<file path="src/rtl/mem_port_arbiter_if.sv">
// Bundle of pipeline-side request/response signals and memory-side access signals
// for the unified-memory port arbiter.
interface mem_port_arbiter_if #(
  parameter int AW = 32,
  parameter int DW = 32
);
  // Requests are level: a requester holds *_req (with stable address/data) until its
  // one-cycle *_ready pulse. mem_en is a one-cycle strobe; the memory answers later
  // with a one-cycle mem_valid carrying mem_rdata in the same cycle.
  logic          if_req;
  logic [AW-1:0] if_addr;
  logic          if_flush;
  logic          if_ready;
  logic [DW-1:0] if_rdata;

  logic          d_req;
  logic          d_we;
  logic [AW-1:0] d_addr;
  logic [DW-1:0] d_wdata;
  logic          d_ready;
  logic [DW-1:0] d_rdata;

  logic          bus_err;
  logic          stall_if;
  logic          stall_mem;

  logic          mem_en;
  logic          mem_we;
  logic [AW-1:0] mem_addr;
  logic [DW-1:0] mem_wdata;
  logic          mem_valid;
  logic [DW-1:0] mem_rdata;

  modport slave (
    input  if_req, if_addr, if_flush, d_req, d_we, d_addr, d_wdata, mem_valid, mem_rdata,
    output if_ready, if_rdata, d_ready, d_rdata, bus_err, stall_if, stall_mem,
           mem_en, mem_we, mem_addr, mem_wdata
  );

  modport master (
    output if_req, if_addr, if_flush, d_req, d_we, d_addr, d_wdata, mem_valid, mem_rdata,
    input  if_ready, if_rdata, d_ready, d_rdata, bus_err, stall_if, stall_mem,
           mem_en, mem_we, mem_addr, mem_wdata
  );
endinterface

</file>
<file path="src/rtl/mem_port_arbiter.sv">
// Arbitrates a single-port unified memory between instruction fetch (I) and data access (D),
// with D priority, bounded I starvation, access timeout and dropping of flushed fetches.
module mem_port_arbiter #(
  parameter int AW         = 32,
  parameter int DW         = 32,
  parameter int STARVE_MAX = 3,
  parameter int TIMEOUT    = 15
) (
  input  logic                            clk,
  input  logic                            rst,
  mem_port_arbiter_if.slave               bus,
  output logic [1:0]                      dbg_state,
  output logic [$clog2(STARVE_MAX+1)-1:0] dbg_starve_cnt
);
  localparam int SCW = $clog2(STARVE_MAX + 1);
  localparam int WCW = $clog2(TIMEOUT + 1);

  typedef enum logic [1:0] {
    IDLE  = 2'd0,
    ISSUE = 2'd1,
    WAIT  = 2'd2,
    RESP  = 2'd3
  } state_t;

  typedef enum logic {
    OWN_I = 1'b0,
    OWN_D = 1'b1
  } owner_t;

  state_t         state_q, state_d;
  owner_t         owner_q;
  logic [SCW-1:0] starve_q;
  logic [WCW-1:0] wait_q, wait_inc;
  logic           drop_q, drop_eff;
  logic           grant_i, grant_d, starve_full;
  logic           resp_go, timeout_hit;
  logic [DW-1:0]  resp_data;

  logic           mem_en_q, mem_we_q;
  logic [AW-1:0]  mem_addr_q;
  logic [DW-1:0]  mem_wdata_q, if_rdata_q, d_rdata_q;
  logic           if_ready_q, d_ready_q, bus_err_q;

  always_comb begin
    state_d     = state_q;
    grant_i     = 1'b0;
    grant_d     = 1'b0;
    resp_go     = 1'b0;
    timeout_hit = 1'b0;
    starve_full = (starve_q == SCW'(STARVE_MAX));
    wait_inc    = wait_q + 1'b1;
    // A flush arriving in the same cycle as mem_valid must still suppress the fetch.
    drop_eff    = drop_q | bus.if_flush;
    resp_data   = bus.mem_valid ? bus.mem_rdata : '0;
    case (state_q)
      IDLE: begin
        grant_i = bus.if_req & (~bus.d_req | starve_full);
        grant_d = bus.d_req & ~grant_i;
        if (grant_i | grant_d) state_d = ISSUE;
      end
      ISSUE: state_d = WAIT;
      WAIT: begin
        if (bus.mem_valid) begin
          state_d = RESP;
          resp_go = 1'b1;
        end else if (wait_inc == WCW'(TIMEOUT)) begin
          state_d     = RESP;
          resp_go     = 1'b1;
          timeout_hit = 1'b1;
        end
      end
      RESP:    state_d = IDLE;
      default: state_d = IDLE;
    endcase
  end

  always_ff @(posedge clk) begin
    if (!rst) state_q <= IDLE;
    else      state_q <= state_d;
  end

  always_ff @(posedge clk) begin
    if (!rst) begin
      owner_q     <= OWN_I;
      starve_q    <= '0;
      wait_q      <= '0;
      drop_q      <= 1'b0;
      mem_en_q    <= 1'b0;
      mem_we_q    <= 1'b0;
      mem_addr_q  <= '0;
      mem_wdata_q <= '0;
      if_ready_q  <= 1'b0;
      d_ready_q   <= 1'b0;
      if_rdata_q  <= '0;
      d_rdata_q   <= '0;
      bus_err_q   <= 1'b0;
    end else begin
      mem_en_q   <= 1'b0;
      if_ready_q <= 1'b0;
      d_ready_q  <= 1'b0;
      bus_err_q  <= 1'b0;
      case (state_q)
        IDLE: begin
          drop_q <= 1'b0;
          if (grant_i) begin
            owner_q     <= OWN_I;
            mem_addr_q  <= bus.if_addr;
            mem_we_q    <= 1'b0;
            mem_wdata_q <= '0;
            mem_en_q    <= 1'b1;
            starve_q    <= '0;
          end else if (grant_d) begin
            owner_q     <= OWN_D;
            mem_addr_q  <= bus.d_addr;
            mem_we_q    <= bus.d_we;
            mem_wdata_q <= bus.d_wdata;
            mem_en_q    <= 1'b1;
            if (!bus.if_req)      starve_q <= '0;
            else if (!starve_full) starve_q <= starve_q + 1'b1;
          end else begin
            starve_q <= '0;
          end
        end
        ISSUE: begin
          wait_q <= '0;
          if (owner_q == OWN_I && bus.if_flush) drop_q <= 1'b1;
        end
        WAIT: begin
          wait_q <= wait_inc;
          if (owner_q == OWN_I) begin
            drop_q <= drop_eff;
            if (resp_go && !drop_eff) begin
              if_ready_q <= 1'b1;
              if_rdata_q <= resp_data;
              bus_err_q  <= timeout_hit;
            end
          end else if (resp_go) begin
            d_ready_q <= 1'b1;
            d_rdata_q <= resp_data;
            bus_err_q <= timeout_hit;
          end
        end
        RESP:    drop_q <= 1'b0;
        default: drop_q <= 1'b0;
      endcase
    end
  end

  assign bus.mem_en    = mem_en_q;
  assign bus.mem_we    = mem_we_q;
  assign bus.mem_addr  = mem_addr_q;
  assign bus.mem_wdata = mem_wdata_q;
  assign bus.if_ready  = if_ready_q;
  assign bus.if_rdata  = if_rdata_q;
  assign bus.d_ready   = d_ready_q;
  assign bus.d_rdata   = d_rdata_q;
  assign bus.bus_err   = bus_err_q;
  assign bus.stall_if  = bus.if_req & ~if_ready_q;
  assign bus.stall_mem = bus.d_req & ~d_ready_q;

  assign dbg_state      = state_q;
  assign dbg_starve_cnt = starve_q;
endmodule

</file>
<file path="src/flat_wrapper.sv">
// flat-port wrapper written by rule: the top's interface ports become plain ports
module mem_port_arbiter_flat 
#(
  parameter int AW         = 32,
  parameter int DW         = 32,
  parameter int STARVE_MAX = 3,
  parameter int TIMEOUT    = 15
)
  (clk, rst, dbg_state, dbg_starve_cnt, bus_if_req, bus_if_addr, bus_if_flush, bus_d_req, bus_d_we, bus_d_addr, bus_d_wdata, bus_mem_valid, bus_mem_rdata, bus_if_ready, bus_if_rdata, bus_d_ready, bus_d_rdata, bus_bus_err, bus_stall_if, bus_stall_mem, bus_mem_en, bus_mem_we, bus_mem_addr, bus_mem_wdata);
  mem_port_arbiter_if #(.AW(AW), .DW(DW)) bus_i ();
  input  logic clk;
  input  logic rst;
  output logic [1:0] dbg_state;
  output logic [$clog2(STARVE_MAX+1)-1:0] dbg_starve_cnt;
  input wire logic [$bits(bus_i.if_req)-1:0] bus_if_req;
  input wire logic [$bits(bus_i.if_addr)-1:0] bus_if_addr;
  input wire logic [$bits(bus_i.if_flush)-1:0] bus_if_flush;
  input wire logic [$bits(bus_i.d_req)-1:0] bus_d_req;
  input wire logic [$bits(bus_i.d_we)-1:0] bus_d_we;
  input wire logic [$bits(bus_i.d_addr)-1:0] bus_d_addr;
  input wire logic [$bits(bus_i.d_wdata)-1:0] bus_d_wdata;
  input wire logic [$bits(bus_i.mem_valid)-1:0] bus_mem_valid;
  input wire logic [$bits(bus_i.mem_rdata)-1:0] bus_mem_rdata;
  output wire logic [$bits(bus_i.if_ready)-1:0] bus_if_ready;
  output wire logic [$bits(bus_i.if_rdata)-1:0] bus_if_rdata;
  output wire logic [$bits(bus_i.d_ready)-1:0] bus_d_ready;
  output wire logic [$bits(bus_i.d_rdata)-1:0] bus_d_rdata;
  output wire logic [$bits(bus_i.bus_err)-1:0] bus_bus_err;
  output wire logic [$bits(bus_i.stall_if)-1:0] bus_stall_if;
  output wire logic [$bits(bus_i.stall_mem)-1:0] bus_stall_mem;
  output wire logic [$bits(bus_i.mem_en)-1:0] bus_mem_en;
  output wire logic [$bits(bus_i.mem_we)-1:0] bus_mem_we;
  output wire logic [$bits(bus_i.mem_addr)-1:0] bus_mem_addr;
  output wire logic [$bits(bus_i.mem_wdata)-1:0] bus_mem_wdata;
  assign bus_i.if_req = bus_if_req;
  assign bus_i.if_addr = bus_if_addr;
  assign bus_i.if_flush = bus_if_flush;
  assign bus_i.d_req = bus_d_req;
  assign bus_i.d_we = bus_d_we;
  assign bus_i.d_addr = bus_d_addr;
  assign bus_i.d_wdata = bus_d_wdata;
  assign bus_i.mem_valid = bus_mem_valid;
  assign bus_i.mem_rdata = bus_mem_rdata;
  assign bus_if_ready = bus_i.if_ready;
  assign bus_if_rdata = bus_i.if_rdata;
  assign bus_d_ready = bus_i.d_ready;
  assign bus_d_rdata = bus_i.d_rdata;
  assign bus_bus_err = bus_i.bus_err;
  assign bus_stall_if = bus_i.stall_if;
  assign bus_stall_mem = bus_i.stall_mem;
  assign bus_mem_en = bus_i.mem_en;
  assign bus_mem_we = bus_i.mem_we;
  assign bus_mem_addr = bus_i.mem_addr;
  assign bus_mem_wdata = bus_i.mem_wdata;
  mem_port_arbiter #(.AW(AW), .DW(DW), .STARVE_MAX(STARVE_MAX), .TIMEOUT(TIMEOUT)) u_core (.clk(clk), .rst(rst), .bus(bus_i), .dbg_state(dbg_state), .dbg_starve_cnt(dbg_starve_cnt));
endmodule
</file>
<file path="config.mk">
export PLATFORM = asap7
export DESIGN_NAME = mem_port_arbiter_flat
export DESIGN_NICKNAME = d
export VERILOG_FILES = /design/src/rtl/mem_port_arbiter_if.sv /design/src/rtl/mem_port_arbiter.sv /design/src/flat_wrapper.sv
export SDC_FILE = /design/constraint.sdc
export NUM_CORES = 1
export LEC_CHECK = 0
export BUFFER_PORTS_ARGS = -buffer_cell BUFx2_ASAP7_75t_R
export CORE_UTILIZATION = 55
export CORNER = BC
export DETAILED_ROUTE_END_ITERATION = 6
export GPL_ROUTABILITY_DRIVEN = 0
export PLACE_DENSITY_LB_ADDON = 0.3
export SLEW_MARGIN = 10
export SYNTH_ARGS = -nofsm -noshare
export SYNTH_HDL_FRONTEND = slang
export SYNTH_SLANG_ARGS = --single-unit
export TNS_END_PERCENT = 100
</file>
<file path="constraint.sdc">
# times in ps, capacitances in fF
create_clock -name clk -period 390 [get_ports clk]
set_input_delay 0 -clock clk [delete_from_list [all_inputs] [get_ports clk]]
set_output_delay 0 -clock clk [all_outputs]
set_load 5 [all_outputs]
</file>
==> impl_metrics.env, run 1 <==
export IMPL_final_hold_violation_count=0
export IMPL_drt_initial_drc_count=295
export IMPL_layout_commonest_cell="BUFx2"
export IMPL_cp_start_kind="register"
export IMPL_final_cell_mix="BUFx2 (753), INVx1 (144), DFFHQNx1 (143)"
export IMPL_die_h_um=15.3
export IMPL_ant_nets=0
export IMPL_wire_per_inst_um=2.29
export IMPL_syn_inst=800
export IMPL_syn_cell_area_sq_um=96.7
export IMPL_p_per_area_nw_per_um2=11100
export IMPL_arrival_ps=360
export IMPL_placementRows=48
export IMPL_worst_path_max_fanout=34
export IMPL_fmax_mhz=3310
export IMPL_start_util=0.564
export IMPL_wl_um=3700
export IMPL_htreeDepth=4
export IMPL_grt_ovfl_total=0
export IMPL_port_buffers=273
export IMPL_dieArea_sq_um=233
export IMPL_ys_ff_latch=143
export IMPL_finalCritPeriodShare=0.775
export IMPL_synth_simple_area_share=0.185
export IMPL_die_w_um=15.3
export IMPL_tns_ps=0
export IMPL_synth_comb_area_leader="compound AO/OA/AOI/OAI gates"
export IMPL_rsz0062_at_grt="no"
export IMPL_hold_slack_ps=1.93
export IMPL_fin_crit_ps=302
export IMPL_num_vias=11200
export IMPL_synth_area_per_cell_sq_um=0.121
export IMPL_fin_nets=1646
export IMPL_cts_tree="built"
export IMPL_grt_usage=0.141
export IMPL_fp_coreArea_sq_um=171
export IMPL_synthArstFlopShare=0
export IMPL_worstMarginPinSlew_ps=204
export IMPL_yosys_most_used_dff="DFFHQNx1"
export IMPL_route_detailed_drc=0
export IMPL_layout_drive_gt1_share=0.645
export IMPL_endpoint_kind="register"
export IMPL_grt_max_degree=103
export IMPL_cp_required_ps=448
export IMPL_synth_xor_area_frac=0.00166
export IMPL_synth_distinct_cells=29
export IMPL_ys_warn_count=1
export IMPL_cts_root_buf="BUFx4"
export IMPL_grt_pass1_vias=8882
export IMPL_clk_latency_ps=62
export IMPL_synth_compound_area_share=0.257
export IMPL_synth_seq_area_share=0.431
export IMPL_hp_class="in2reg"
export IMPL_p_leak_uw=0.103
export IMPL_peakVddDrop_mv=4.51
export IMPL_ioPinCount=274
export IMPL_numCtsBuffers=17
export IMPL_relSlewSlack=0.363
export IMPL_clkTransAtPathRegs_ps=13
export IMPL_cts_buffer_depth=2
export IMPL_finalSetupViolations=0
export IMPL_vias_per_cell=6.92
export IMPL_clock_sinks=143
export IMPL_areaGrowthSynthToFinish_pct=60.8
export IMPL_criticalPathCategory="reg2reg"
export IMPL_dr_pass1_iters=6
export IMPL_hpwl_um=1570
export IMPL_maxSlewViolCount=0
export IMPL_grt_pass1_wl_um=4200
export IMPL_skew_ps=4.15
export IMPL_n_antenna_cell=0
export IMPL_synth_nets=935
export IMPL_status="completed"
export IMPL_synth_adder_area_share=0
export IMPL_maxCapViolCount=0
[routing by layer]
metal	routed length [um]	share of wire	global-route usage	vias up
M4	494	0.13	0.0490	270
M7	0	0	0	-
M1	-	-	-	4059
M6	0	0	0	0
M3	1910	0.52	0.297	1295
M5	270	0.073	0.0549	2
M2	1030	0.28	0.285	5587
[critical path: stages, from the launching register on]
cell      delay, ps
DFFHQNx1         56
INVx1            41
AND5x2           72
NAND2x1          82
AO21x1           37
[path summary, 6_finish.rpt]
path / startpoint / to / slack, ps / depth (start not counted)
max: u_core.dbg_state[1] / u_core.bus.if_rdata[24] / 88 / 4
min: bus_d_wdata[17] / u_core.bus.mem_wdata[17] / 2 / 6
max reg2reg: u_core.dbg_state[1] / u_core.bus.if_rdata[24] / 88 / 4
min reg2reg: u_core.drop_q / u_core.drop_q / 52 / 2
[per-stage QoR]
| stage | instance area [sq um] | cells | utilization | total power, uW | worst slack [ps] |
|---|---|---|---|---|---|
| global placement | 114 | 1107 | 0.667 | 945 | 92.0 |
| finish | 155 | 1620 | 0.907 | 1720 | 87.8 |
| CTS | 137 | 1370 | 0.800 | 1630 | 93.2 |
| floorplan | 96.7 | 800 | - | 886 | 217 |
| global route | 155 | 1620 | 0.907 | 1750 | 80.3 |
| detailed placement | 114 | 1107 | 0.667 | 947 | 91.5 |
[where the power goes]
group          internal, uW  total, uW  switching (uW)
Sequential              605        631            25.3
Clock                   403        650             247
Combinational           221        442             221
[repair_timing]
item / in CTS / in global routing
setup buffers: 0 / 0
endpoints found under the setup margin: 0 / 0
hold endpoints to repair: 134 / 108
hold buffers: 231 / 250
resized for setup: 0 / 0
[area by class of cell]
cell class	instances	area, sq um
timing repair buffer	761	55.7
tap	96	2.80
sequential	143	41.7
clock buffer	24	5.38
fill	518	16.0
multi-input combinational	444	42.9
inverter	144	6.30
clock inverter	8	0.700
[logic make-up (layout without fill, tap and decap cells)]
logic type	after synthesis	after routing
compound gates	244	244
xor+xnor	1	1
buf+inv	213	937
flops	143	143
simple gates	199	199
[registers in the layout, summed over array words and instances, names as in the netlist]
| register | flops |
|---|---|
| u_core.bus.bus_err | 1 |
| u_core.bus.d_rdata | 32 |
| u_core.bus.d_ready | 1 |
| u_core.bus.if_rdata | 32 |
| u_core.bus.if_ready | 1 |
| u_core.bus.mem_addr | 32 |
| u_core.bus.mem_en | 1 |
| u_core.bus.mem_wdata | 32 |
| u_core.bus.mem_we | 1 |
| u_core.dbg_starve_cnt | 2 |
| u_core.dbg_state | 2 |
| u_core.drop_q | 1 |
| u_core.owner_q | 1 |
| u_core.wait_q | 4 |
[cell usage after synthesis, types with 2 or more instances]
| cell type | n | share of area |
|---|---|---|
| BUFx6f | 6 | 0.0090 |
| AND3x1 | 71 | 0.064 |
| NAND2x1 | 3 | 0.0027 |
| DFFHQNx1 | 143 | 0.43 |
| OA21x2 | 71 | 0.075 |
| OR3x1 | 3 | 0.0027 |
| INVx1 | 144 | 0.065 |
| BUFx2 | 55 | 0.041 |
| AO21x1 | 99 | 0.090 |
| BUFx3 | 6 | 0.0054 |
| AO32x1 | 33 | 0.040 |
| OR2x2 | 3 | 0.0027 |
| AND5x1 | 2 | 0.0024 |
| OA211x2 | 37 | 0.045 |
| NOR2x1 | 38 | 0.034 |
| AND2x2 | 73 | 0.066 |
Power figures use the tool's default switching activity.
==> run 2: changes to the inputs <==
--- a/config.mk
+++ b/config.mk
@@ -6,7 +6,7 @@
 export NUM_CORES = 1
 export LEC_CHECK = 0
 export BUFFER_PORTS_ARGS = -buffer_cell BUFx2_ASAP7_75t_R
-export CORE_UTILIZATION = 55
+export CORE_UTILIZATION = 51
 export CORNER = BC
 export DETAILED_ROUTE_END_ITERATION = 6
 export GPL_ROUTABILITY_DRIVEN = 0
==> constraint.sdc (replaced) <==
# times in ps, capacitances in fF
create_clock -name clk -period 290 [get_ports clk]
set_input_delay 0 -clock clk [delete_from_list [all_inputs] [get_ports clk]]
set_output_delay 0 -clock clk [all_outputs]
set_load 5 [all_outputs]
==> run 2 against run 1 <==
First-iteration DRC count decreased by 32%. Die area is 6.8% higher. Core utilization decreased by 7.2 points. Sequential share of layout area grew 0.16 points. Sequential power is 34% higher. Register-to-register slack got worse by 47 ps. Flip-flop and latch count did not move. Worst setup slack worse by 47 ps. Combinational power increased by 33%. Power increased by 26%. Maximum frequency grew 21%. Critical path depth rose by 1. Critical path type unchanged. Critical endpoint is now u_core.bus.mem_wdata[8].
==> impl_metrics.env, run 2 (same netlist as run 1, synthesis figures left out) <==
export IMPL_grt_ovfl_total=0
export IMPL_areaGrowthSynthToFinish_pct=59.9
export IMPL_wire_per_inst_um=2.16
export IMPL_cts_tree="built"
export IMPL_ioPinCount=274
export IMPL_n_antenna_cell=0
export IMPL_dieArea_sq_um=249
export IMPL_cp_required_ps=342
export IMPL_grt_max_degree=59
export IMPL_port_buffers=273
export IMPL_ant_nets=0
export IMPL_m3_usage=0.258
export IMPL_relSlewSlack=0.691
export IMPL_skew_ps=5.03
export IMPL_maxCapViolCount=0
export IMPL_hpwl_um=1670
export IMPL_cts_buffer_depth=2
export IMPL_m4_usage=0.0433
export IMPL_p_per_area_nw_per_um2=14000
export IMPL_wl_um=3500
export IMPL_finalCritPeriodShare=0.860
export IMPL_r2r_start="u_core.dbg_state[1]"
export IMPL_worstHoldStart="bus_d_wdata[19]"
export IMPL_fmax_mhz=4010
export IMPL_htreeDepth=4
export IMPL_vias_per_cell=6.74
export IMPL_rsz0062_at_grt="no"
export IMPL_r2r_end="u_core.bus.mem_wdata[8]"
export IMPL_whs_endpoint="u_core.bus.mem_wdata[19]"
export IMPL_worst_path_max_fanout=33
export IMPL_maxSlewViolCount=0
export IMPL_reg2reg_slack_ps=41
export IMPL_fp_coreArea_sq_um=185
export IMPL_cp_start_kind="register"
export IMPL_drt_initial_drc_count=202
export IMPL_grtUsagem2=0.276
export IMPL_grt_usage=0.129
export IMPL_endpoint_kind="register"
export IMPL_hold_slack_ps=1.98
export IMPL_peakVddDrop_mv=5.68
export IMPL_finalSetupViolations=0
export IMPL_p_leak_uw=0.102
export IMPL_hold_depth=6
export IMPL_grt_pass1_wl_um=4150
export IMPL_cts_root_buf="BUFx4"
export IMPL_top_usage_layer="M2"
export IMPL_hp_class="in2reg"
export IMPL_clkTransAtPathRegs_ps=13
export IMPL_placementRows=50
export IMPL_die_w_um=15.8
export IMPL_final_cell_mix="BUFx2 (741), INVx1 (144), DFFHQNx1 (143)"
export IMPL_clk_latency_ps=62
export IMPL_final_hold_violation_count=0
export IMPL_numCtsBuffers=17
export IMPL_criticalPathCategory="reg2reg"
export IMPL_dr_pass1_iters=4
export IMPL_layout_commonest_cell="BUFx2"
export IMPL_num_vias=10900
export IMPL_route_detailed_drc=0
export IMPL_worstMarginPinSlew_ps=98.8
export IMPL_start_util=0.522
export IMPL_ctsResizeCount=0
export IMPL_grt_pass1_vias=8649
export IMPL_fin_nets=1641
export IMPL_tns_ps=0
export IMPL_die_h_um=15.8
export IMPL_fin_crit_ps=249
export IMPL_reg2reg_depth=5
export IMPL_status="completed"
export IMPL_arrival_ps=301
export IMPL_clock_sinks=143
export IMPL_layout_drive_gt1_share=0.644
[run 2: cell types whose count changed in the layout (fill, tap and decap cells not counted), sizes merged]
cell / change
INV: -5
[run 2: repair_timing]
item / 4_1_cts / 5_1_grt
hold buffers: 235 / 229
hold endpoints to repair: 134 / 104
setup buffers: 0 / 0
[run 2: area by class of cell]
| type | count | area (sq um) |
|---|---|---|
| Sequential cell | 143 | 41.7 |
| Inverter | 144 | 6.30 |
| Tap cell | 100 | 2.92 |
| Timing Repair Buffer | 756 | 55.8 |
| Fill cell | 661 | 30.6 |
| Clock inverter | 3 | 0.219 |
| Multi-Input combinational cell | 444 | 42.9 |
| Clock buffer | 29 | 4.78 |
[run 2: per-stage QoR]
stage,setup WS [ps],util,area [sq um],std cells,power [uW]
after floorplan,117,-,96.7,800,1190
after global placement,70.1,0.625,116,1123,1280
after detailed placement,69.4,0.625,116,1123,1280
after CTS,56.0,0.744,138,1390,2070
after global routing,39.0,0.835,155,1619,2210
final,40.7,0.835,155,1619,2170
[run 2: where the power goes]
group / leakage, uW / switching, uW / internal, uW
clock: 0.00446 / 295 / 438
combinational: 0.0741 / 294 / 296
sequential: 0.0234 / 31.1 / 815
total: 0.102 / 621 / 1550
[run 2: worst max-delay path: stages, from the launching register on]
cell and delay, ps:
DFFHQNx1 57, AND2x4 25, OA211x2 47, NOR2x2 42, AO32x1 34, BUFx2 16
[run 2: per-layer routing]
metal,routed length (um),share of wire,vias to the layer above
M1,-,-,4049
M2,1040,0.30,5575
M3,1860,0.53,1062
M4,411,0.12,220
M5,189,0.054,0
M6,0,0,0
M7,0,0,-
[run 2: how the worst max path moves through the flow]
stage / from / end / cells after the start
after global routing: u_core.dbg_state[1] / u_core.bus.mem_wdata[8] / 5
final: u_core.dbg_state[1] / u_core.bus.mem_wdata[8] / 5
after CTS: u_core.dbg_state[1] / u_core.bus.mem_addr[6] / 6
after global placement: u_core.dbg_state[1] / u_core.bus.mem_wdata[13] / 4
after floorplan: u_core.dbg_state[1] / u_core.bus.mem_wdata[0] / 7
after detailed placement: u_core.dbg_state[1] / u_core.bus.mem_wdata[23] / 4
==> run 3: changes to the inputs <==
--- a/config.mk
+++ b/config.mk
@@ -6,6 +6,7 @@
 export NUM_CORES = 1
 export LEC_CHECK = 0
 export BUFFER_PORTS_ARGS = -buffer_cell BUFx2_ASAP7_75t_R
+export CORE_ASPECT_RATIO = 0.75
 export CORE_UTILIZATION = 51
 export CORNER = BC
 export DETAILED_ROUTE_END_ITERATION = 6
==> run 3 against run 2 <==
Maximum frequency is 0.11% lower. Flip-flop and latch count did not move. Core utilization is 2.2 points higher. Clock skew fell by 1.4 ps. Largest power group is now clock.
==> impl_metrics.env, run 3 (same netlist as run 1, synthesis figures left out) <==
export IMPL_pwr_share_comb=0.260
export IMPL_reg2reg_slack_ps=40
export IMPL_final_hold_violation_count=0
export IMPL_placementRows=43
export IMPL_grt_pass1_wl_um=4090
export IMPL_r2r_end="u_core.bus.mem_addr[9]"
export IMPL_crit_path_max_incr_delay_ps=65
export IMPL_seq_power_share=0.370
export IMPL_cts_tree="built"
export IMPL_cts_buffer_depth=2
export IMPL_worstMarginPinSlew_ps=192
export IMPL_cp_required_ps=348
export IMPL_numCtsBuffers=17
export IMPL_drt_initial_drc_count=215
export IMPL_peakVddDrop_mv=9.48
export IMPL_fp_coreArea_sq_um=184
export IMPL_clock_sinks=143
export IMPL_whs_endpoint="u_core.bus.mem_addr[5]"
export IMPL_switching_share=0.296
export IMPL_maxSlewViolCount=0
export IMPL_cp_depth=7
export IMPL_maxCapViolCount=0
export IMPL_worst_slack_ps=40.4
export IMPL_path_buf_inv=3
export IMPL_p_per_area_nw_per_um2=14600
export IMPL_wire_per_inst_um=2.11
export IMPL_reg2reg_depth=7
export IMPL_dieArea_sq_um=249
export IMPL_finalSetupViolations=0
export IMPL_status="completed"
export IMPL_cpMaxStageDelayCell="DFFHQNx1"
export IMPL_crit_top_cell="BUFx2"
export IMPL_tns_ps=0
export IMPL_ant_nets=0
export IMPL_p_sw_uw=679
export IMPL_die_h_um=13.9
export IMPL_start_util=0.526
export IMPL_cts_setup_buffers=0
export IMPL_fin_crit_ps=250
export IMPL_power_internal_uw=1610
export IMPL_relSlewSlack=0.399
export IMPL_worstHoldStart="bus_d_addr[5]"
export IMPL_areaGrowthSynthToFinish_pct=62.7
export IMPL_clkTransAtPathRegs_ps=13
export IMPL_grt_ovfl_total=0
export IMPL_port_buffers=273
export IMPL_hpwl_um=1610
export IMPL_cp_start_kind="register"
export IMPL_layout_drive_gt1_share=0.651
export IMPL_grt_pass1_vias=8600
export IMPL_crit_family="compound AO/OA/AOI/OAI gates"
export IMPL_wl_um=3450
export IMPL_worst_path_max_fanout=36
export IMPL_n_antenna_cell=0
export IMPL_fin_nets=1671
export IMPL_dp_slack_ps=70.9
export IMPL_skew_ps=3.65
export IMPL_endpoint_kind="register"
export IMPL_die_w_um=17.9
export IMPL_vias_per_cell=6.65
export IMPL_clk_latency_ps=62
export IMPL_arrival_ps=308
export IMPL_ioPinCount=274
export IMPL_dr_pass1_iters=4
export IMPL_criticalPathCategory="reg2reg"
export IMPL_hold_depth=6
export IMPL_pwr_share_clk=0.370
export IMPL_grt_usage=0.126
export IMPL_crit_chain="AND2x4 -> OA211x2 -> BUFx3 -> AO21x1 -> BUFx2 -> OA21x2 -> BUFx2"
export IMPL_num_vias=10900
export IMPL_rsz0062_at_grt="no"
export IMPL_p_leak_uw=0.104
export IMPL_hp_class="in2reg"
export IMPL_layout_commonest_cell="BUFx2"
export IMPL_grt_max_degree=64
export IMPL_route_detailed_drc=0
export IMPL_cts_root_buf="BUFx4"
export IMPL_htreeDepth=4
export IMPL_final_cell_mix="BUFx2 (772), INVx1 (144), DFFHQNx1 (143)"
export IMPL_finalCritPeriodShare=0.861
export IMPL_fmax_mhz=4010
export IMPL_r2r_start="u_core.dbg_state[0]"
run 3: through the flow:
step                total power (uW)  hold WS, ps  instance area [sq um]  instances   util
floorplan                       1190         5.20                   96.7        800      -
global placement                1280         16.8                    115       1104  0.625
detailed placement              1280         17.0                    115       1104  0.625
CTS                             2170        -38.0                    138       1367  0.750
global route                    2330       -0.318                    157       1635  0.856
finish                          2290         1.82                    157       1635  0.856
run 3: what timing repair did:
item	4_1_cts	5_1_grt
setup endpoints to repair	0	0
gates resized for setup	0	0
hold endpoints to repair	137	114
hold buffers	231	268
run 3: power groups by stage:
stage                     registers, uW  clock network [uW]  logic, uW
after detailed placement            867                   0        411
after CTS                           845                 839        491
final                               848                 849        596
after global placement              867                   0        410
after global routing                849                 867        611
after floorplan                     859                   0        332
run 3: worst register-to-register path: stages (launching register included):
cell	delay, ps
DFFHQNx1	65
AND2x4	27
OA211x2	33
BUFx3	36
AO21x1	41
BUFx2	14
OA21x2	16
BUFx2	13
run 3: worst max path at each step:
stage | endpoint | start | slack, ps
final | u_core.bus.mem_addr[9] | u_core.dbg_state[0] | 40
after global routing | u_core.bus.mem_addr[9] | u_core.dbg_state[0] | 38
after CTS | u_core.bus.mem_addr[22] | u_core.dbg_state[0] | 56
after detailed placement | u_core.bus.if_rdata[21] | u_core.dbg_state[0] | 71
after global placement | u_core.bus.if_rdata[22] | u_core.dbg_state[0] | 73
after floorplan | u_core.bus.mem_wdata[0] | u_core.dbg_state[1] | 117
run 3: area by class of cell:
cell class                 count  area [sq um]
multi-input combinational    444          42.9
timing repair buffer         786          57.9
inverter                     144          6.30
fill                         619          26.4
tap                           86          2.51
clock inverter                11          1.31
sequential                   143          41.7
clock buffer                  21          4.75
run 3: metal layers:
| layer | wire length (um) | global-route usage | vias up | share of wire |
|---|---|---|---|---|
| M2 | 1050 | 0.277 | 5492 | 0.30 |
| M4 | 429 | 0.0507 | 225 | 0.12 |
| M3 | 1780 | 0.240 | 1044 | 0.52 |
| M6 | 0 | 0 | 0 | 0 |
| M1 | - | - | 4109 | - |
| M5 | 188 | 0.0510 | 0 | 0.055 |
| M7 | 0 | 0 | - | 0 |
